Note: the PDK is modified. The flow below ran on IHP SG13G2 with a modified .lib file, in which the cells' delays, pin capacitances and power were randomly rescaled. The results are therefore not those of the original IHP SG13G2. The other PDK files (.lef, .gds, wire RC) are unchanged.

**src/rtl/uart_rx_pkg.sv**
```systemverilog
// Shared constants, state encoding and vote helper for the UART receive path.
package uart_rx_pkg;

    localparam int DEF_DATA_WIDTH = 8;
    localparam int DEF_PRESC_W    = 6;

    // Early and late sample points sit this many CLK cycles either side of mid-bit.
    localparam int SAMPLE_OFFSET  = 1;

    typedef logic [2:0] state_t;

    localparam state_t ST_IDLE   = 3'd0;
    localparam state_t ST_START  = 3'd1;
    localparam state_t ST_DATA   = 3'd2;
    localparam state_t ST_PARITY = 3'd3;
    localparam state_t ST_STOP   = 3'd4;

    function automatic logic majority3(input logic [2:0] s);
        return (s[0] & s[1]) | (s[0] & s[2]) | (s[1] & s[2]);
    endfunction

endpackage

```
**src/rtl/uart_rx_bit_sampler.sv**
```systemverilog
// Per-bit timing: edge counter, three-point capture around mid-bit and majority vote.
module uart_rx_bit_sampler
    import uart_rx_pkg::*;
#(
    parameter int PRESC_W = DEF_PRESC_W
)
(
    input  logic               clk_i,
    input  logic               rst_ni,
    input  logic               active_i,
    input  logic [PRESC_W-1:0] prescale_i,
    input  logic               rx_i,
    output logic               rxBit_o,
    output logic               endOfBit_o
);

    logic [PRESC_W-1:0] edgeCnt_q, edgeCnt_d;
    logic [2:0]         samples_q, samples_d;
    logic [PRESC_W-1:0] midPoint;
    logic [PRESC_W-1:0] lastEdge;

    assign midPoint   = prescale_i >> 1;
    assign lastEdge   = prescale_i - PRESC_W'(1);
    assign endOfBit_o = active_i && (edgeCnt_q == lastEdge);
    assign rxBit_o    = majority3(samples_q);

    always_comb begin
        edgeCnt_d = edgeCnt_q;
        samples_d = samples_q;
        if (!active_i) begin
            edgeCnt_d = '0;
        end else begin
            edgeCnt_d = endOfBit_o ? '0 : edgeCnt_q + PRESC_W'(1);
            if (edgeCnt_q == midPoint - PRESC_W'(SAMPLE_OFFSET)) samples_d[0] = rx_i;
            if (edgeCnt_q == midPoint)                           samples_d[1] = rx_i;
            if (edgeCnt_q == midPoint + PRESC_W'(SAMPLE_OFFSET)) samples_d[2] = rx_i;
        end
    end

    always_ff @(posedge clk_i or negedge rst_ni) begin
        if (!rst_ni) begin
            edgeCnt_q <= '0;
            samples_q <= 3'b111;
        end else begin
            edgeCnt_q <= edgeCnt_d;
            samples_q <= samples_d;
        end
    end

endmodule

```
**src/rtl/uart_rx_top.sv**
```systemverilog
// UART receiver: frame FSM, LSB-first shift register, parity and stop checks.
module uart_rx_top
    import uart_rx_pkg::*;
#(
    parameter int DATA_WIDTH = DEF_DATA_WIDTH,
    parameter int PRESC_W    = DEF_PRESC_W
)
(
    input  logic                  CLK,
    input  logic                  RST,
    input  logic                  RX_IN,
    input  logic [PRESC_W-1:0]    PRESCALE,
    input  logic                  PAR_EN,
    input  logic                  PAR_TYP,
    output logic [DATA_WIDTH-1:0] P_DATA,
    output logic                  DATA_VALID,
    output logic                  PAR_ERR,
    output logic                  STP_ERR
);

    localparam int BIT_CNT_W = (DATA_WIDTH > 1) ? $clog2(DATA_WIDTH) : 1;

    state_t                 state_q, state_d;
    logic [BIT_CNT_W-1:0]   bitCnt_q, bitCnt_d;
    logic [PRESC_W-1:0]     prescale_q, prescale_d;
    logic                   parEn_q, parEn_d;
    logic                   parTyp_q, parTyp_d;
    logic [DATA_WIDTH-1:0]  shift_q, shift_d;
    logic                   parFail_q, parFail_d;
    logic [DATA_WIDTH-1:0]  pData_q, pData_d;
    logic                   dataValid_q, dataValid_d;
    logic                   parErr_q, parErr_d;
    logic                   stpErr_q, stpErr_d;

    logic                   rxBit;
    logic                   endOfBit;

    uart_rx_bit_sampler #(
        .PRESC_W (PRESC_W)
    ) u_sampler (
        .clk_i      (CLK),
        .rst_ni     (RST),
        .active_i   (state_q != ST_IDLE),
        .prescale_i (prescale_q),
        .rx_i       (RX_IN),
        .rxBit_o    (rxBit),
        .endOfBit_o (endOfBit)
    );

    always_comb begin
        state_d     = state_q;
        bitCnt_d    = bitCnt_q;
        prescale_d  = prescale_q;
        parEn_d     = parEn_q;
        parTyp_d    = parTyp_q;
        shift_d     = shift_q;
        parFail_d   = parFail_q;
        pData_d     = pData_q;
        dataValid_d = 1'b0;
        parErr_d    = 1'b0;
        stpErr_d    = 1'b0;

        case (state_q)
            ST_IDLE: begin
                if (!RX_IN) begin
                    state_d    = ST_START;
                    bitCnt_d   = '0;
                    parFail_d  = 1'b0;
                    prescale_d = PRESCALE;
                    parEn_d    = PAR_EN;
                    parTyp_d   = PAR_TYP;
                end
            end
            ST_START: begin
                if (endOfBit) state_d = rxBit ? ST_IDLE : ST_DATA;
            end
            ST_DATA: begin
                if (endOfBit) begin
                    shift_d = {rxBit, shift_q[DATA_WIDTH-1:1]};
                    if (bitCnt_q == BIT_CNT_W'(DATA_WIDTH - 1)) begin
                        state_d = parEn_q ? ST_PARITY : ST_STOP;
                    end else begin
                        bitCnt_d = bitCnt_q + BIT_CNT_W'(1);
                    end
                end
            end
            ST_PARITY: begin
                if (endOfBit) begin
                    parFail_d = rxBit != ((^shift_q) ^ parTyp_q);
                    state_d   = ST_STOP;
                end
            end
            ST_STOP: begin
                // Errors are reported together; only a clean frame reaches P_DATA.
                if (endOfBit) begin
                    state_d  = ST_IDLE;
                    stpErr_d = !rxBit;
                    parErr_d = parFail_q;
                    if (rxBit && !parFail_q) begin
                        dataValid_d = 1'b1;
                        pData_d     = shift_q;
                    end
                end
            end
            default: state_d = ST_IDLE;
        endcase
    end

    always_ff @(posedge CLK or negedge RST) begin
        if (!RST) begin
            state_q     <= ST_IDLE;
            bitCnt_q    <= '0;
            prescale_q  <= '0;
            parEn_q     <= 1'b0;
            parTyp_q    <= 1'b0;
            shift_q     <= '0;
            parFail_q   <= 1'b0;
            pData_q     <= '0;
            dataValid_q <= 1'b0;
            parErr_q    <= 1'b0;
            stpErr_q    <= 1'b0;
        end else begin
            state_q     <= state_d;
            bitCnt_q    <= bitCnt_d;
            prescale_q  <= prescale_d;
            parEn_q     <= parEn_d;
            parTyp_q    <= parTyp_d;
            shift_q     <= shift_d;
            parFail_q   <= parFail_d;
            pData_q     <= pData_d;
            dataValid_q <= dataValid_d;
            parErr_q    <= parErr_d;
            stpErr_q    <= stpErr_d;
        end
    end

    assign P_DATA     = pData_q;
    assign DATA_VALID = dataValid_q;
    assign PAR_ERR    = parErr_q;
    assign STP_ERR    = stpErr_q;

endmodule

```
**config.mk**
```make
export PLATFORM = ihp-sg13g2
export DESIGN_NAME = uart_rx_top
export DESIGN_NICKNAME = d
export VERILOG_FILES = /design/src/rtl/uart_rx_pkg.sv /design/src/rtl/uart_rx_bit_sampler.sv /design/src/rtl/uart_rx_top.sv
export SDC_FILE = /design/constraint.sdc
export NUM_CORES = 1
export LEC_CHECK = 0
export CAP_MARGIN = 20
export CORE_AREA = 18 18 120 123
export DETAILED_ROUTE_END_ITERATION = 10
export DIE_AREA = 0 0 138 141
export DONT_BUFFER_PORTS = 1
export LIB_FILES = /design/modified/sg13g2_stdcell_typ_1p20V_25C.lib
export SYNTH_ARGS = -nofsm -noshare
export SYNTH_HDL_FRONTEND = slang
export SYNTH_SLANG_ARGS = --single-unit
export TNS_END_PERCENT = 30
```
**constraint.sdc**
```tcl
create_clock -name CLK -period 1.1 [get_ports CLK]
set_input_delay 0.055 -clock CLK [delete_from_list [all_inputs] [get_ports CLK]]
set_output_delay 0.055 -clock CLK [all_outputs]
set_load 0.05 [all_outputs]
```
**ihp-sg13g2_excerpts/config.mk**
```make
# From ihp-sg13g2/config.mk (excerpt)
# A value set with ?= is a default, which the design's own settings replace.
export DONT_USE_CELLS += \
sg13g2_lgcp_1 \
sg13g2_sighold \
sg13g2_slgcp_1 \
sg13g2_dfrbp_2
export IO_PLACER_V ?= Metal2
export IO_PLACER_H ?= Metal3
export MIN_ROUTING_LAYER    ?= Metal2
export MAX_ROUTING_LAYER    ?= Metal5
```
**ihp-sg13g2_excerpts/tech.lef**
```lef
# From ihp-sg13g2/lef/sg13g2_tech.lef (excerpt)
LAYER Metal1
  TYPE ROUTING ;
  DIRECTION HORIZONTAL ;
  PITCH 0.42 ;
  WIDTH 0.16 ;
END Metal1
LAYER Metal2
  TYPE ROUTING ;
  DIRECTION VERTICAL ;
  PITCH 0.48 ;
  WIDTH 0.20 ;
END Metal2
LAYER Metal3
  TYPE ROUTING ;
  DIRECTION HORIZONTAL ;
  PITCH 0.42 ;
  WIDTH 0.20 ;
END Metal3
LAYER Metal4
  TYPE ROUTING ;
  DIRECTION VERTICAL ;
  PITCH 0.48 ;
  WIDTH 0.20 ;
END Metal4
LAYER Metal5
  TYPE ROUTING ;
  DIRECTION HORIZONTAL ;
  PITCH 0.42 ;
  WIDTH 0.20 ;
END Metal5
# From ihp-sg13g2/lef/sg13g2_stdcell.lef (excerpt)
SITE CoreSite
  CLASS CORE ;
  SIZE 0.48 BY 3.78 ;
END CoreSite
```
**ihp-sg13g2_excerpts/setRC.tcl**
```tcl
# From ihp-sg13g2/setRC.tcl (excerpt)
# Resistance in kohm and capacitance in pF, per um of wire. Final timing uses extracted values instead.
set_layer_rc -layer Metal2 -resistance 2.53519E-03 -capacitance 1.69121E-04
set_layer_rc -layer Metal3 -resistance 1.54329E-03 -capacitance 1.82832E-04
set_layer_rc -layer Metal4 -resistance 6.31424E-04 -capacitance 1.66454E-04
set_layer_rc -layer Metal5 -resistance 6.84051E-04 -capacitance 8.57431E-05
set_wire_rc -signal -resistance 2.07259E-03 -capacitance 1.73072E-04
set_wire_rc -clock -resistance 2.48603E-03 -capacitance 1.44812E-04
```
**ihp-sg13g2_excerpts/modified/cells.lib**
```liberty
/* modified .lib (not the original values) */
/* An excerpt, not the whole library; the values are the modified ones that the flow read. Cells:
   for some kinds of gate, the type with the most total area after synthesis of the first run. It
   also covers part of the worst setup path after synthesis of the first run. Some of that path's
   arcs have their delay table, with only the index points near the path's slews and loads. Of an
   arc's conditions, only those that set its delay on the path are kept. The other tables are
   samples, cut to their first index points. Other cells, attributes and tables are omitted. */
/* /design/modified/sg13g2_stdcell_typ_1p20V_25C.lib (modified) */
library (sg13g2_stdcell_typ_1p20V_25C) {
  delay_model : table_lookup;
  capacitive_load_unit (1,pf);
  leakage_power_unit : "1pW";
  time_unit : "1ns";
  voltage_unit : "1V";
  nom_voltage : 1.2;
  power_lut_template (POWER_7x7ds1) {
    variable_1 : input_transition_time;
    variable_2 : total_output_net_capacitance;
  }
  lu_table_template (TIMING_DELAY_7x7ds1) {
    variable_1 : input_net_transition;
    variable_2 : total_output_net_capacitance;
  }
  power_lut_template (passive_POWER_7x1ds1) {
    variable_1 : input_transition_time;
  }
  cell (sg13g2_a21oi_1) {
    area : 9.072;
    cell_leakage_power : 192.321;
    pin (Y) {
      direction : "output";
      function : "!((A1*A2)+B1)";
      max_capacitance : 0.3;
    }
    pin (A1) {
      direction : "input";
      capacitance : 0.00253169;
    }
    pin (A2) {
      direction : "input";
      capacitance : 0.00256157;
    }
    pin (B1) {
      direction : "input";
      capacitance : 0.00241776;
    }
  }
  cell (sg13g2_a22oi_1) {
    area : 10.8486;
    pin (Y) {
      direction : "output";
      function : "!((A1*A2)+(B1*B2))";
      max_capacitance : 0.3;
      timing () {
        related_pin : "B1";
        timing_sense : negative_unate;
        timing_type : combinational;
        when : "(A1 * !A2)";
        cell_rise (TIMING_DELAY_7x7ds1) {
          index_1 ("0.0186, 0.0966, 0.174");
          index_2 ("0.001, 0.0234");
          values ( \
            "0.0461799, 0.153321", \
            "0.0709508, 0.182434", \
            "0.0878469, 0.210304" \
          );
        }
      }
    }
    pin (A1) {
      direction : "input";
      capacitance : 0.00260703;
    }
    pin (A2) {
      direction : "input";
      capacitance : 0.00260038;
    }
    pin (B1) {
      direction : "input";
      capacitance : 0.00255181;
    }
    pin (B2) {
      direction : "input";
      capacitance : 0.00253293;
    }
  }
  cell (sg13g2_and4_1) {
    area : 14.5152;
    cell_leakage_power : 170.138;
    pin (X) {
      direction : "output";
      function : "(A*B*C*D)";
      max_capacitance : 0.3;
      timing () {
        related_pin : "A";
        timing_sense : positive_unate;
        timing_type : combinational;
        cell_rise (TIMING_DELAY_7x7ds1) {
          index_1 ("0.0186, 0.0966, 0.174");
          index_2 ("0.001, 0.0234");
          values ( \
            "0.0580293, 0.100291", \
            "0.0733686, 0.115981", \
            "0.0858967, 0.128976" \
          );
        }
      }
    }
    pin (A) {
      direction : "input";
      capacitance : 0.00180103;
    }
    pin (B) {
      direction : "input";
      capacitance : 0.0018968;
    }
    pin (C) {
      direction : "input";
      capacitance : 0.0018933;
    }
    pin (D) {
      direction : "input";
      capacitance : 0.00189935;
    }
  }
  cell (sg13g2_buf_2) {
    area : 9.072;
    cell_leakage_power : 236.008;
    pin (X) {
      direction : "output";
      function : "A";
      max_capacitance : 0.6;
      timing () {
        related_pin : "A";
        timing_sense : positive_unate;
        timing_type : combinational;
        cell_rise (TIMING_DELAY_7x7ds1) {
          index_1 ("0.0186, 0.0966");
          index_2 ("0.001, 0.0468");
          values ( \
            "0.0454153, 0.102224", \
            "0.0757418, 0.133426" \
          );
        }
      }
    }
    pin (A) {
      direction : "input";
      capacitance : 0.0028288;
    }
  }
  cell (sg13g2_dfrbpq_1) {
    area : 48.9888;
    cell_leakage_power : 530.937;
    pin (Q) {
      direction : "output";
      function : "IQ";
      max_capacitance : 0.3;
      timing () {
        related_pin : "CLK";
        timing_sense : non_unate;
        timing_type : rising_edge;
        cell_fall (TIMING_DELAY_7x7ds1) {
          index_1 ("0.0186, 0.0966, 0.174");
          index_2 ("0.001, 0.0234, 0.039");
          values ( \
            "0.143485, 0.19448, 0.22667", \
            "0.178461, 0.229573, 0.261891", \
            "0.201975, 0.25306, 0.285342" \
          );
        }
      }
    }
    pin (CLK) {
      direction : "input";
      capacitance : 0.00204956;
      internal_power () {
        rise_power (passive_POWER_7x1ds1) {
          index_1 ("0.0186, 0.0966, 0.174");
          values ( \
            "0.00850604, 0.00820859, 0.00822891" \
          );
        }
      }
    }
    pin (D) {
      direction : "input";
      capacitance : 0.00105052;
    }
    pin (RESET_B) {
      direction : "input";
      capacitance : 0.00376413;
    }
    ff (IQ,IQN) {
      clear : "RESET_B'";
      clocked_on : "CLK";
      next_state : "D";
    }
  }
  cell (sg13g2_inv_1) {
    area : 5.4432;
    cell_leakage_power : 119.076;
    pin (Y) {
      direction : "output";
      function : "!(A)";
      max_capacitance : 0.3;
      timing () {
        related_pin : "A";
        timing_sense : negative_unate;
        timing_type : combinational;
        cell_rise (TIMING_DELAY_7x7ds1) {
          index_1 ("0.0186, 0.0966");
          index_2 ("0.001, 0.0234");
          values ( \
            "0.0111049, 0.0458443", \
            "0.02151, 0.0687847" \
          );
        }
      }
    }
    pin (A) {
      direction : "input";
      capacitance : 0.00321154;
    }
  }
  cell (sg13g2_mux2_1) {
    area : 18.144;
    cell_leakage_power : 263.583;
    pin (X) {
      direction : "output";
      function : "(!S*A0)+(S*A1)";
      max_capacitance : 0.3;
      timing () {
        related_pin : "S";
        timing_sense : negative_unate;
        timing_type : combinational;
        when : "(A0 * !A1)";
        cell_rise (TIMING_DELAY_7x7ds1) {
          index_1 ("0.0186, 0.0966");
          index_2 ("0.001, 0.0234");
          values ( \
            "0.0982277, 0.157083", \
            "0.126534, 0.185478" \
          );
        }
      }
      internal_power () {
        related_pin : "S";
        rise_power (POWER_7x7ds1) {
          index_1 ("0.0186, 0.0966");
          index_2 ("0.001, 0.0234, 0.039");
          values ( \
            "0.00635374, 0.00662016, 0.00663941", \
            "0.0062898, 0.00654271, 0.00658359" \
          );
        }
      }
    }
    pin (A0) {
      direction : "input";
      capacitance : 0.00300299;
    }
    pin (A1) {
      direction : "input";
      capacitance : 0.00311538;
    }
    pin (S) {
      direction : "input";
      capacitance : 0.00545433;
    }
  }
  cell (sg13g2_nand2_1) {
    area : 7.2576;
    cell_leakage_power : 132.43;
    pin (Y) {
      direction : "output";
      function : "!(A*B)";
      max_capacitance : 0.3;
    }
    pin (A) {
      direction : "input";
      capacitance : 0.00314566;
    }
    pin (B) {
      direction : "input";
      capacitance : 0.00324615;
    }
  }
  cell (sg13g2_nand3_1) {
    area : 9.072;
    pin (Y) {
      direction : "output";
      function : "!(A*B*C)";
      max_capacitance : 0.3;
      timing () {
        related_pin : "C";
        timing_sense : negative_unate;
        timing_type : combinational;
        cell_fall (TIMING_DELAY_7x7ds1) {
          index_1 ("0.0186, 0.0966");
          index_2 ("0.001, 0.0234");
          values ( \
            "0.050293, 0.169411", \
            "0.0729458, 0.196911" \
          );
        }
      }
    }
    pin (A) {
      direction : "input";
      capacitance : 0.00313895;
    }
    pin (B) {
      direction : "input";
      capacitance : 0.00328034;
    }
    pin (C) {
      direction : "input";
      capacitance : 0.0032473;
    }
  }
  cell (sg13g2_nor2_1) {
    area : 7.2576;
    cell_leakage_power : 127.702;
    pin (Y) {
      direction : "output";
      function : "!(A+B)";
      max_capacitance : 0.3;
    }
    pin (A) {
      direction : "input";
      capacitance : 0.00270621;
    }
    pin (B) {
      direction : "input";
      capacitance : 0.00259796;
    }
  }
  cell (sg13g2_nor2b_1) {
    area : 9.072;
    pin (Y) {
      direction : "output";
      function : "!(A+!B_N)";
      max_capacitance : 0.3;
      timing () {
        related_pin : "B_N";
        timing_sense : positive_unate;
        timing_type : combinational;
        cell_fall (TIMING_DELAY_7x7ds1) {
          index_1 ("0.0186, 0.0966");
          index_2 ("0.001, 0.0234");
          values ( \
            "0.0318215, 0.0609763", \
            "0.0498549, 0.0796473" \
          );
        }
      }
    }
    pin (A) {
      direction : "input";
      capacitance : 0.0026019;
    }
    pin (B_N) {
      direction : "input";
      capacitance : 0.00201668;
    }
  }
  cell (sg13g2_o21ai_1) {
    area : 9.072;
    cell_leakage_power : 193.759;
    pin (Y) {
      direction : "output";
      function : "!((A1+A2)*B1)";
      max_capacitance : 0.3;
      timing () {
        related_pin : "A1";
        timing_sense : negative_unate;
        timing_type : combinational;
        cell_rise (TIMING_DELAY_7x7ds1) {
          index_1 ("0.0186, 0.0966");
          index_2 ("0.001, 0.0234");
          values ( \
            "0.0608258, 0.203501", \
            "0.086767, 0.232989" \
          );
        }
      }
    }
    pin (A1) {
      direction : "input";
      capacitance : 0.00276467;
    }
    pin (A2) {
      direction : "input";
      capacitance : 0.00273929;
    }
    pin (B1) {
      direction : "input";
      capacitance : 0.0026319;
    }
  }
  cell (sg13g2_or2_1) {
    area : 9.072;
    cell_leakage_power : 134.427;
    pin (X) {
      direction : "output";
      function : "(A+B)";
      max_capacitance : 0.3;
      timing () {
        related_pin : "A";
        timing_sense : positive_unate;
        timing_type : combinational;
        cell_fall (TIMING_DELAY_7x7ds1) {
          index_1 ("0.0186, 0.0966, 0.174");
          index_2 ("0.001, 0.0234");
          values ( \
            "0.0871646, 0.147933", \
            "0.114763, 0.176305", \
            "0.134039, 0.197163" \
          );
        }
      }
    }
    pin (A) {
      direction : "input";
      capacitance : 0.00249344;
    }
    pin (B) {
      direction : "input";
      capacitance : 0.00232009;
    }
  }
  cell (sg13g2_xnor2_1) {
    area : 14.5152;
    cell_leakage_power : 220.087;
    pin (Y) {
      direction : "output";
      function : "!(A^B)";
      max_capacitance : 0.3;
      timing () {
        related_pin : "A";
        timing_sense : non_unate;
        timing_type : combinational;
        cell_rise (TIMING_DELAY_7x7ds1) {
          index_1 ("0.0186, 0.0966, 0.174");
          index_2 ("0.001, 0.0234");
          values ( \
            "0.0337256, 0.115577", \
            "0.0508014, 0.135521", \
            "0.0614093, 0.152748" \
          );
        }
      }
      internal_power () {
        related_pin : "B";
        rise_power (POWER_7x7ds1) {
          index_1 ("0.0186, 0.0966, 0.174");
          index_2 ("0.001, 0.0234, 0.039");
          values ( \
            "0.0058069, 0.00578277, 0.00565102", \
            "0.00556075, 0.00567584, 0.00564787", \
            "0.00556483, 0.00568601, 0.00564587" \
          );
        }
      }
    }
    pin (A) {
      direction : "input";
      capacitance : 0.00517205;
    }
    pin (B) {
      direction : "input";
      capacitance : 0.00468125;
    }
  }
}
```
(results with the modified .lib)
# Cells and area after synthesis of the first run, for the excerpt's cell types

Instances and area:

| cell type        | count | total area (µm²) |
|---|---|---|
| dfrbpq_1         | 43    | 2106.5 |
| mux2_1           | 27    | 489.9 |
| xnor2_1          | 13    | 188.7 |
| o21ai_1          | 18    | 163.3 |
| nor2_1           | 16    | 116.1 |
| nand2_1          | 14    | 101.6 |
| nand3_1          | 10    | 90.7 |
| a21oi_1          | 9     | 81.6 |
| inv_1            | 13    | 70.8 |
| buf_2            | 6     | 54.4 |
| nor2b_1          | 4     | 36.3 |
| or2_1            | 2     | 18.1 |
| and4_1           | 1     | 14.5 |
| a22oi_1          | 1     | 10.8 |
| other types (13) | 52    | 593.3 |
| all cells        | 229   | 4136.8 |

# Slew, load and delay along the worst setup path after synthesis of the first run

No wires, ideal clock.

Path type: reg2reg
Launch clock arrival: 0.0000 ns

Arcs:

| cell type | timing arc | edge in and out | slew at the input (ns) | fanout | load capacitance (pF) | arc delay (ns) |
|---|---|---|---|---|---|---|
| dfrbpq_1  | CLK to Q   | rise to fall    | 0.0000                 | 9      | 0.0256                | 0.1906 |
| nor2b_1   | B_N to Y   | fall to fall    | 0.0792                 | 2      | 0.0055                | 0.0518 |
| or2_1     | A to X     | fall to fall    | 0.0208                 | 1      | 0.0026                | 0.0923 |
| or4_1     | A to X     | fall to fall    | 0.0252                 | 1      | 0.0024                | 0.1825 |
| a22oi_1   | B1 to Y    | fall to rise    | 0.0379                 | 1      | 0.0029                | 0.0614 |
| buf_2     | A to X     | rise to rise    | 0.0544                 | 4      | 0.0149                | 0.0768 |
| nand3_1   | C to Y     | rise to fall    | 0.0351                 | 1      | 0.0038                | 0.0702 |
| buf_4     | A to X     | fall to fall    | 0.0629                 | 9      | 0.0458                | 0.0932 |
| mux2_1    | S to X     | fall to rise    | 0.0405                 | 1      | 0.0010                | 0.1063 |

Data arrival time: 0.9250 ns
Data required time: 0.9917 ns
Path slack: 0.0667 ns

(results with the modified .lib)
==> results of run 1 <==
-- registers in the layout, summed over array words and instances, names as in the netlist, 3 cells and up --
| signal | flops |
|---|---|
| prescale_q | 6 |
| shift_q | 8 |
| bitCnt_q | 3 |
| u_sampler.edgeCnt_q | 6 |
| u_sampler.samples_q | 3 |
| state_q | 3 |
| P_DATA | 8 |
-- worst max-delay path, cell delays in order, from the launching register on --
cell and delay (ns):
dfrbpq_2 0.18, nor2b_1 0.04, or2_1 0.09, or4_1 0.19
a22oi_1 0.09, buf_2 0.09, nand3_1 0.08, buf_4 0.11
mux2_1 0.12
-- synthesized netlist by cell type (all sizes together) (2+ instances only) --
cell type | number | area [µm²]
dfrbpq | 43 | 2110
a221oi | 2 | 29.0
nor4 | 3 | 32.7
mux2 | 27 | 490
nand2b | 9 | 81.6
xnor2 | 13 | 189
nand2 | 14 | 102
a21o | 4 | 50.8
nor2 | 16 | 116
nand3 | 10 | 90.7
nand3b | 2 | 25.4
nand4 | 6 | 65.3
nor2b | 4 | 36.3
or2 | 2 | 18.1
inv | 13 | 70.8
a21oi | 9 | 81.6
o21ai | 18 | 163
xor2 | 10 | 145
buf | 9 | 90.7
nor3 | 10 | 90.7
-- final cells by class --
class / count / area [µm²] / area share
sequential: 43 / 2120 / 0.442
multi-input combinational: 164 / 1880 / 0.392
timing repair buffer: 53 / 561 / 0.117
clock buffer: 14 / 167 / 0.0348
inverter: 13 / 70.8 / 0.0148
-- worst paths after layout --
check / from / slack, ns / endpoint / depth (start not counted)
setup reg to reg: prescale_q[3]$_DFFE_PN0P_ / 0.008 / shift_q[7]$_DFFE_PN0P_ / 8
hold reg to reg: parFail_q$_DFFE_PN0P_ / 0.24 / DATA_VALID$_DFF_PN0_ / 1
setup / recovery: prescale_q[3]$_DFFE_PN0P_ / 0.008 / shift_q[7]$_DFFE_PN0P_ / 8
hold / removal: RX_IN / 0.03 / u_sampler.samples_q[2]$_DFFE_PN1P_ / 2
min in group asynchronous: RST / 0.34 / shift_q[1]$_DFFE_PN0P_ / 1
max in group asynchronous: RST / 0.43 / PAR_ERR$_DFF_PN0_ / 3
-- per-layer routing --
layer   routed length [µm]  part of all wire  track usage
Metal2                3760              0.55        0.135
Metal3                2970              0.43       0.0775
Metal4                 166             0.024      0.00122
Metal5                   0                 0            0
-- cells by family after synthesis --
logic type / share of synthesized area
flops: 0.509
mux: 0.118
buf+inv: 0.0390
compound gates: 0.0811
xor+xnor: 0.0807
simple gates: 0.171
-- where the power goes --
| part | total [mW] | internal [mW] | switching, mW |
|---|---|---|---|
| Clock | 0.736 | 0.418 | 0.318 |
| Sequential | 2.18 | 2.02 | 0.164 |
| Combinational | 1.75 | 0.783 | 0.963 |
| Total | 4.66 | 3.22 | 1.45 |
-- metrics by stage --
stage                     total power, mW  setup TNS (ns)
after CTS                            4.60               0
final                                4.66               0
after global placement               3.76               0
after floorplan                      3.27               0
after global routing                 5.01          -0.632
after detailed placement             3.79        -0.00919
-- repair_timing --
item                                   in CTS  in global routing
hold buffers                               11                  0
setup endpoints to repair                   2                 32
setup buffers                               2                  3
endpoints found under the hold margin      42                  0
gates resized for setup                     0                 13
pin swaps                                   1                  8
==> results.py, run 1 <==
metrics = {
    "place": {
        "place.gp.congestion": 0.457,
        "placement.setup.worst_slack_ns": -0.00919,
        "dp_hpwl_um": 4710,
        "io_buffer_count": 0,
        "dp.cells": 251,
        "placed_area_um2": 4310,
    },
    "sta": {
        "fin_hold_ws_ns": 0.0317,
        "setup_viol": 0,
        "rsz0062_at_grt": "yes",
        "min_period_over_period": 0.993,
        "finalCriticalPeriod_ns": 1.09,
        "report.final.slew_viol_count": 0,
        "slew_headroom": 0.912,
        "worst_slew_pin_slew_ns": 0.220,
        "worst_slack_ns": 0.00758,
        "drv_fanout": 0,
        "max_freq_mhz": 915,
        "hold_viol_final": 0,
        "finClkSkew_ns": 0.00457,
    },
    "yosys": {
        "netlist_area_um2": 4140,
        "syn_avg_cell_area_um2": 18.1,
        "ys_seq_elements": 43,
        "yosys_warnings": 1,
        "ys_types": 27,
        "synth-main-ff-cell": "dfrbpq_1",
        "synth_cells": 229,
        "yosysSeqAreaShare": 0.509,
        "syn_nets": 240,
    },
    "floorplanning": {
        "initial_core_util": 0.398,
        "nWellTaps": 0,
        "die_w_um": 138,
        "num_rows": 27,
        "dieHeight_um": 141,
        "fp.dieArea_um2": 19500,
        "pin_count": 22,
        "core_um2": 10400,
    },
    "clocking": {
        "cts_num_sinks": 43,
        "clockRootBuffer": "buf_4",
        "cts_max_level": 3,
        "clk_latency_ns": 0.18,
        "cts_tree": "done",
        "path_clk_slew_ns": 0.03,
        "clock_path_buffers": 2,
        "numCtsBuffers": 9,
    },
    "finish": {
        "drive_above_1_share": 0.0976,
        "finalNonFillerCells": 287,
        "final_common_cell": "dfrbpq_1",
        "design_area_um2": 4790,
        "fin_nets": 295,
        "final_cell_mix": "38 x dfrbpq_1, 35 x buf_1, 27 x mux2_1",
        "fillers": 608,
        "postLayoutCoreUtil": 0.461,
        "diodes": 0,
        "area_delta_synth_final_pct": 15.8,
    },
    "route": {
        "via_per_inst": 6.02,
        "drtIter0Drc": 116,
        "vias": 1727,
        "drc": 0,
        "drt-total-wl_um": 6900,
        "wire_per_inst_um": 24.0,
        "antenna_left": 0,
        "dr.pass1.iters": 4,
    },
    "global_route": {
        "grt_pass1_wl_um": 11200,
        "grt_overflow": 0,
        "antenna_found_initial": 0,
        "grt_max_degree": 34,
        "grt_pass1_vias": 1785,
        "grt_util_all_layers": 0.0513,
    },
    "power": {
        "power.density_nw_per_um2": 974,
        "power_leakage_nw": 432,
        "vdd_drop_max_v": 0.00803,
    },
    "critical_path": {
        "crit_type": "reg2reg",
        "startpoint_type": "register",
        "cp.arrival_ns": 1.16,
        "worstPathRequired_ns": 1.17,
        "crit_path_end_kind": "register",
        "path_max_fanout": 8,
    },
    "outcome": {
        "outcome": "finished, final reports clean",
    },
    "run": {
        "drv_cap": 0,
    },
    "hold_path": {
        "hold_class": "in2reg",
    },
}
Note: power is estimated with default switching activity, not from simulation.
==> inputs of run 2 (changes only) <==
--- a/config.mk
+++ b/config.mk
@@ -5,10 +5,11 @@
 export SDC_FILE = /design/constraint.sdc
 export NUM_CORES = 1
 export LEC_CHECK = 0
+export ABC_AREA = 1
 export CAP_MARGIN = 20
-export CORE_AREA = 18 18 120 123
+export CORE_AREA = 18 18 124 127
 export DETAILED_ROUTE_END_ITERATION = 10
-export DIE_AREA = 0 0 138 141
+export DIE_AREA = 0 0 142 145
 export DONT_BUFFER_PORTS = 1
 export LIB_FILES = /design/modified/sg13g2_stdcell_typ_1p20V_25C.lib
 export SYNTH_ARGS = -nofsm -noshare
==> constraint.sdc (replaced) <==
create_clock -name CLK -period 1.31 [get_ports CLK]
set_input_delay 0.0655 -clock CLK [delete_from_list [all_inputs] [get_ports CLK]]
set_output_delay 0.0655 -clock CLK [all_outputs]
set_load 0.05 [all_outputs]
(results with the modified .lib)
==> run 2 against run 1 <==
Effect of this change:
- hold slack gained 0.0015 ns
- sequential share of layout area down 0.72 points
- sequential power is 3% lower
- flip-flop and latch count unchanged
- synthesized cell count increased by 32%
- final cell count rose by 17%
- die area rose by 5.8%
- combinational power down 9.7%
- setup slack gained 0.28 ns
- critical endpoint is now P_DATA[1]$_DFFE_PN0P_
- largest cell class unchanged
==> results.py, run 2 <==
metrics = {
    "critical_path": {
        "crit_buf_inv": 4,
        "cp_common_cell": "nor2_2",
        "crit_slowest_cell": "dfrbpq_1",
        "startpoint_type": "register",
        "path_max_fanout": 8,
        "crit_type": "reg2reg",
        "worstPathRequired_ns": 1.39,
        "max_stage_delay_ns": 0.27,
        "path_cells": "xor2_1 -> nor2_1 -> nor3_1 -> nand2_1 -> nor2_2 -> nand2_2 -> nor2b_2 -> inv_2 -> nor2_2 -> buf_1 -> inv_4 -> nor2_2 -> nor2_2 -> inv_2",
        "crit_path_end_kind": "register",
        "cp.arrival_ns": 1.10,
        "cp_top_family": "simple AND/OR/NAND/NOR gates",
    },
    "clocking": {
        "clk_latency_ns": 0.18,
        "cts_resized": 0,
        "path_clk_slew_ns": 0.04,
        "cts_tree": "done",
        "cts_num_sinks": 43,
        "clockRootBuffer": "buf_4",
        "clock_path_buffers": 2,
        "numCtsBuffers": 9,
        "cts_max_level": 3,
    },
    "place": {
        "io_buffer_count": 0,
        "dp_hpwl_um": 5160,
        "place.gp.congestion": 0.455,
    },
    "power": {
        "seqPwrFrac": 0.491,
        "finalPower_mw": 4.31,
        "p_sw_frac": 0.349,
        "vdd_drop_max_v": 0.00778,
        "power_leakage_nw": 482,
        "clock_power_share": 0.142,
        "p_int_mw": 2.80,
        "power_frac_comb": 0.367,
        "power.density_nw_per_um2": 888,
        "switchingPower_mw": 1.50,
    },
    "floorplanning": {
        "core_um2": 11200,
        "num_rows": 28,
        "initial_core_util": 0.400,
        "nWellTaps": 0,
        "pin_count": 22,
        "dieHeight_um": 145,
        "fp.dieArea_um2": 20600,
        "die_w_um": 142,
    },
    "yosys": {
        "synth_most_common_cell": "nor2_1",
        "netlist_area_um2": 4480,
        "ys_seq_elements": 43,
        "synth_area_leaders": "dfrbpq_1 47%, nor2_1 12%, nor2_2 5.4%",
        "syn_nets": 314,
        "synth_comb_area_leader": "simple AND/OR/NAND/NOR gates",
        "synth_cells": 303,
        "synth-xor-area-share": 0.0649,
        "yosys.area.top_type": "dfrbpq_1",
        "yosys_warnings": 1,
        "yosys.area_share.simple": 0.305,
        "synth-main-ff-cell": "dfrbpq_1",
        "yosysTopAreaCellShare": 0.471,
        "synth_mux_area_frac": 0.0122,
        "ys_top_cells_by_count": "76 x nor2_1, 43 x dfrbpq_1, 40 x inv_1, 22 x nor2_2, 20 x nor3_1",
        "synth_compound_area_frac": 0.0677,
        "syn_avg_cell_area_um2": 14.8,
        "yosysSeqAreaShare": 0.471,
        "ys_types": 28,
    },
    "finish": {
        "fin_nets": 344,
        "area_delta_synth_final_pct": 8.31,
        "final_common_cell": "nor2_1",
        "diodes": 0,
        "drive_above_1_share": 0.161,
        "final_cell_mix": "76 x nor2_1, 43 x dfrbpq_1, 40 x inv_1",
    },
    "sta": {
        "min_period_over_period": 0.777,
        "setup_viol": 0,
        "slew_headroom": 0.903,
        "setup-tns-final_ns": 0,
        "rsz0062_at_grt": "no",
        "drv_fanout": 0,
        "report.final.slew_viol_count": 0,
        "hold_viol_final": 0,
        "finalCriticalPeriod_ns": 1.02,
        "finClkSkew_ns": 0.00726,
        "worst_slew_pin_slew_ns": 0.244,
        "max_freq_mhz": 982,
    },
    "global_route": {
        "grt_pass1_vias": 1949,
        "grt_util_all_layers": 0.0507,
        "grt_overflow": 0,
        "grt_pass1_wl_um": 11700,
        "antenna_found_initial": 0,
        "grt_max_degree": 27,
    },
    "route": {
        "drc": 0,
        "wire_per_inst_um": 21.1,
        "antenna_left": 0,
        "vias": 1865,
        "dr.pass1.iters": 4,
        "dr_wl_metal4_um": 148,
        "wl_metal2_um": 3710,
        "wl_metal3_um": 3250,
        "via_per_inst": 5.55,
        "drt-total-wl_um": 7110,
        "drtIter0Drc": 75,
    },
    "hold_path": {
        "hold_class": "in2reg",
    },
    "outcome": {
        "outcome": "finished, final reports clean",
    },
    "run": {
        "drv_cap": 0,
    },
}
## run 2: through the flow
stage,utilization,hold WS (ns),cells,setup WS (ns),instance area (µm²)
after global placement,0.399,0.134,305,0.339,4460
final,0.434,0.0332,336,0.292,4850
after detailed placement,0.399,0.136,305,0.305,4460
after CTS,0.430,0.0294,330,0.289,4800
after global routing,0.434,0.0195,336,0.176,4850
after floorplan,-,0.125,303,0.517,4480
## run 2: area by class of cell
| class | instances | area, µm² |
|---|---|---|
| timing repair buffer | 22 | 259 |
| clock buffer | 14 | 167 |
| fill | 699 | 6330 |
| sequential | 43 | 2110 |
| inverter | 51 | 301 |
| multi-input combinational | 206 | 2010 |
## run 2: metal layers
metal	up-vias	part of all wire	GRT usage
Metal1	1044	-	-
Metal2	790	0.52	0.123
Metal3	31	0.46	0.0837
Metal4	0	0.021	0
Metal5	-	0	0
## run 2: power by group through the flow
stage / combinational [mW] / clock [mW] / sequential, mW
after floorplan: 1.31 / 0 / 2.04
after global placement: 1.51 / 0 / 2.13
after detailed placement: 1.54 / 0 / 2.13
after CTS: 1.58 / 0.635 / 2.12
after global routing: 1.87 / 0.692 / 2.17
final: 1.58 / 0.613 / 2.11
## run 2: path summary, 6_finish.rpt
| kind | from | endpoint | slack (ns) | depth (start not counted) |
|---|---|---|---|---|
| max | prescale_q[1]$_DFFE_PN0P_ | P_DATA[1]$_DFFE_PN0P_ | 0.29 | 14 |
| min | RX_IN | prescale_q[5]$_DFFE_PN0P_ | 0.03 | 2 |
| max reg2reg | prescale_q[1]$_DFFE_PN0P_ | P_DATA[1]$_DFFE_PN0P_ | 0.29 | 14 |
| min reg2reg | bitCnt_q[1]$_DFFE_PN0P_ | bitCnt_q[1]$_DFFE_PN0P_ | 0.24 | 2 |
| max in group asynchronous | RST | state_q[2]$_DFFE_PN0P_ | 0.57 | 3 |
| min in group asynchronous | RST | P_DATA[6]$_DFFE_PN0P_ | 0.37 | 1 |
## run 2: logic make-up (layout without fill, tap and decap cells)
family / Yosys count / after routing
buf+inv: 54 / 87
flops: 43 / 43
simple gates: 154 / 154
compound gates: 29 / 29
xor+xnor: 20 / 20
mux: 3 / 3
## run 2: timing repair
| item | 4_1_cts | 5_1_grt |
|---|---|---|
| hold endpoints to repair | 37 | 0 |
| setup buffers | 0 | 0 |
| hold buffers | 11 | 0 |
## run 2: worst register-to-register path, stage by stage (launching register included)
cell	delay [ns]
dfrbpq_1	0.27
xor2_1	0.09
nor2_1	0.02
nor3_1	0.05
nand2_1	0.06
nor2_2	0.04
nand2_2	0.06
nor2b_2	0.03
inv_2	0.02
nor2_2	0.04
buf_1	0.13
inv_4	0.04
nor2_2	0.03
nor2_2	0.02
inv_2	0.01
==> inputs of run 3 (changes only) <==
--- a/config.mk
+++ b/config.mk
@@ -5,11 +5,11 @@
 export SDC_FILE = /design/constraint.sdc
 export NUM_CORES = 1
 export LEC_CHECK = 0
-export ABC_AREA = 1
+export ABC_AREA = 0
 export CAP_MARGIN = 20
-export CORE_AREA = 18 18 124 127
+export CORE_AREA = 18 18 120 123
 export DETAILED_ROUTE_END_ITERATION = 10
-export DIE_AREA = 0 0 142 145
+export DIE_AREA = 0 0 138 141
 export DONT_BUFFER_PORTS = 1
 export LIB_FILES = /design/modified/sg13g2_stdcell_typ_1p20V_25C.lib
 export SYNTH_ARGS = -nofsm -noshare
==> constraint.sdc (replaced) <==
create_clock -name CLK -period 0.91 [get_ports CLK]
set_input_delay 0.0455 -clock CLK [delete_from_list [all_inputs] [get_ports CLK]]
set_output_delay 0.0455 -clock CLK [all_outputs]
set_load 0.05 [all_outputs]
(results with the modified .lib)
==> run 3 against run 2 <==
Effect of this change:
- the flow now finishes with violations (negative setup slack)
- non-clock buffer count grew 49
- setup slack got worse by 0.45 ns
- critical path depth shrank 7
- highest routed layer unchanged
==> results.py, run 3 (same netlist as run 1, synthesis figures left out) <==
metrics = {
    "finish": {
        "drive_above_1_share": 0.121,
        "postLayoutCoreUtil": 0.479,
        "diodes": 0,
        "finalNonFillerCells": 307,
        "design_area_um2": 4980,
        "final_cell_mix": "55 x buf_1, 35 x dfrbpq_1, 27 x mux2_1",
        "area_delta_synth_final_pct": 20.4,
        "fin_nets": 313,
        "final_common_cell": "buf_1",
    },
    "outcome": {
        "failed_checks": "negative setup slack",
        "outcome": "complete, but fails checks",
    },
    "floorplanning": {
        "nWellTaps": 0,
        "dieHeight_um": 141,
        "die_w_um": 138,
        "fp.dieArea_um2": 19500,
        "pin_count": 22,
        "initial_core_util": 0.398,
        "core_um2": 10400,
        "num_rows": 27,
    },
    "route": {
        "wire_per_inst_um": 23.5,
        "vias": 1831,
        "dr.pass1.iters": 4,
        "drt-total-wl_um": 7200,
        "antenna_left": 0,
        "via_per_inst": 5.96,
        "drc": 0,
        "drtIter0Drc": 72,
    },
    "global_route": {
        "grt_max_degree": 44,
        "grt_util_all_layers": 0.0527,
        "antenna_found_initial": 0,
        "grt_overflow": 0,
        "grt_use_metal2": 0.137,
        "gr-usage-metal4": 0,
        "grt_pass1_vias": 1912,
        "grt_use_metal3": 0.0815,
        "grt_pass1_wl_um": 11400,
        "busiest_layer": "Metal2",
    },
    "place": {
        "placement.setup.worst_slack_ns": -0.153,
        "placed_area_um2": 4450,
        "io_buffer_count": 0,
        "place.gp.congestion": 0.460,
        "dp.cells": 270,
        "dp_hpwl_um": 4800,
    },
    "critical_path": {
        "crit_path_end_kind": "register",
        "path_cells": "nor2b_1 -> or2_1 -> or4_1 -> a22oi_1 -> nand3_1 -> buf_4 -> mux2_1",
        "crit_type": "reg2reg",
        "crit_slowest_cell": "dfrbpq_2",
        "max_stage_delay_ns": 0.18,
        "path_max_fanout": 8,
        "startpoint_type": "register",
        "cp.arrival_ns": 1.14,
        "worstPathRequired_ns": 0.98,
    },
    "clocking": {
        "cts_max_level": 3,
        "clk_latency_ns": 0.19,
        "clockRootBuffer": "buf_4",
        "numCtsBuffers": 9,
        "cts_num_sinks": 43,
        "path_clk_slew_ns": 0.03,
        "clock_path_buffers": 2,
        "cts_tree": "done",
    },
    "sta": {
        "worst_slew_pin_slew_ns": 0.212,
        "slew_headroom": 0.916,
        "setup-tns-final_ns": -3.83,
        "rsz0062_at_grt": "yes",
        "drv_fanout": 0,
        "hold_viol_final": 0,
        "setup_viol": 34,
        "finClkSkew_ns": 0.00990,
        "min_period_over_period": 1.17,
        "worst_slack_ns": -0.156,
        "report.final.slew_viol_count": 0,
        "finalCriticalPeriod_ns": 1.07,
        "max_freq_mhz": 938,
    },
    "run": {
        "drv_cap": 0,
    },
    "power": {
        "vdd_drop_max_v": 0.0106,
        "power.density_nw_per_um2": 1190,
        "power_leakage_nw": 420,
    },
    "hold_path": {
        "hold_class": "in2reg",
    },
}
## run 3: final cells by class
type	instances	area (µm²)
clock buffer	16	181
multi-input combinational	164	1900
inverter	13	70.8
fill	619	5410
timing repair buffer	71	704
sequential	43	2120
## run 3: worst max-delay path: cells and delay by family, from the launching register on
kind	cells	cell delay [ns]
buf+inv	1	0.11
simple gates	4	0.41
compound gates	1	0.15
mux	1	0.11
flops	1	0.18
## run 3: repair_timing
| item | 4_1_cts | 5_1_grt |
|---|---|---|
| hold buffers | 10 | 0 |
| pin swaps | 12 | 4 |
| setup buffers | 4 | 0 |
| gates resized for setup | 15 | 4 |
| endpoints found under the setup margin | 34 | 35 |
| endpoints found under the hold margin | 52 | 0 |
## run 3: report_power, final
group | internal, mW | switching, mW
Sequential | 2.45 | 0.222
Clock | 0.535 | 0.396
Combinational | 1.11 | 1.22
## run 3: worst paths after layout
kind | slack, ns | depth (start not counted) | to | from
hold reg to reg | 0.25 | 1 | DATA_VALID$_DFF_PN0_ | parFail_q$_DFFE_PN0P_
max in group asynchronous | 0.13 | 4 | parFail_q$_DFFE_PN0P_ | RST
hold / removal | 0.02 | 2 | u_sampler.samples_q[0]$_DFFE_PN1P_ | RX_IN
setup / recovery | -0.16 | 7 | shift_q[4]$_DFFE_PN0P_ | u_sampler.edgeCnt_q[3]$_DFF_PN0_
setup reg to reg | -0.16 | 7 | shift_q[4]$_DFFE_PN0P_ | u_sampler.edgeCnt_q[3]$_DFF_PN0_
min in group asynchronous | 0.38 | 2 | shift_q[6]$_DFFE_PN0P_ | RST
## run 3: per-layer routing
metal / wire, µm / vias to the layer above
Metal1: - / 976
Metal2: 3880 / 833
Metal3: 3200 / 22
Metal4: 122 / 0
Metal5: 0 / -
## run 3: stage by stage
stage | hold slack (ns) | power (mW)
finish | 0.0220 | 5.93
global route | 0.0218 | 6.34
CTS | 0.0167 | 5.87
detailed placement | 0.131 | 4.67
global placement | 0.129 | 4.64
floorplan | 0.117 | 3.97
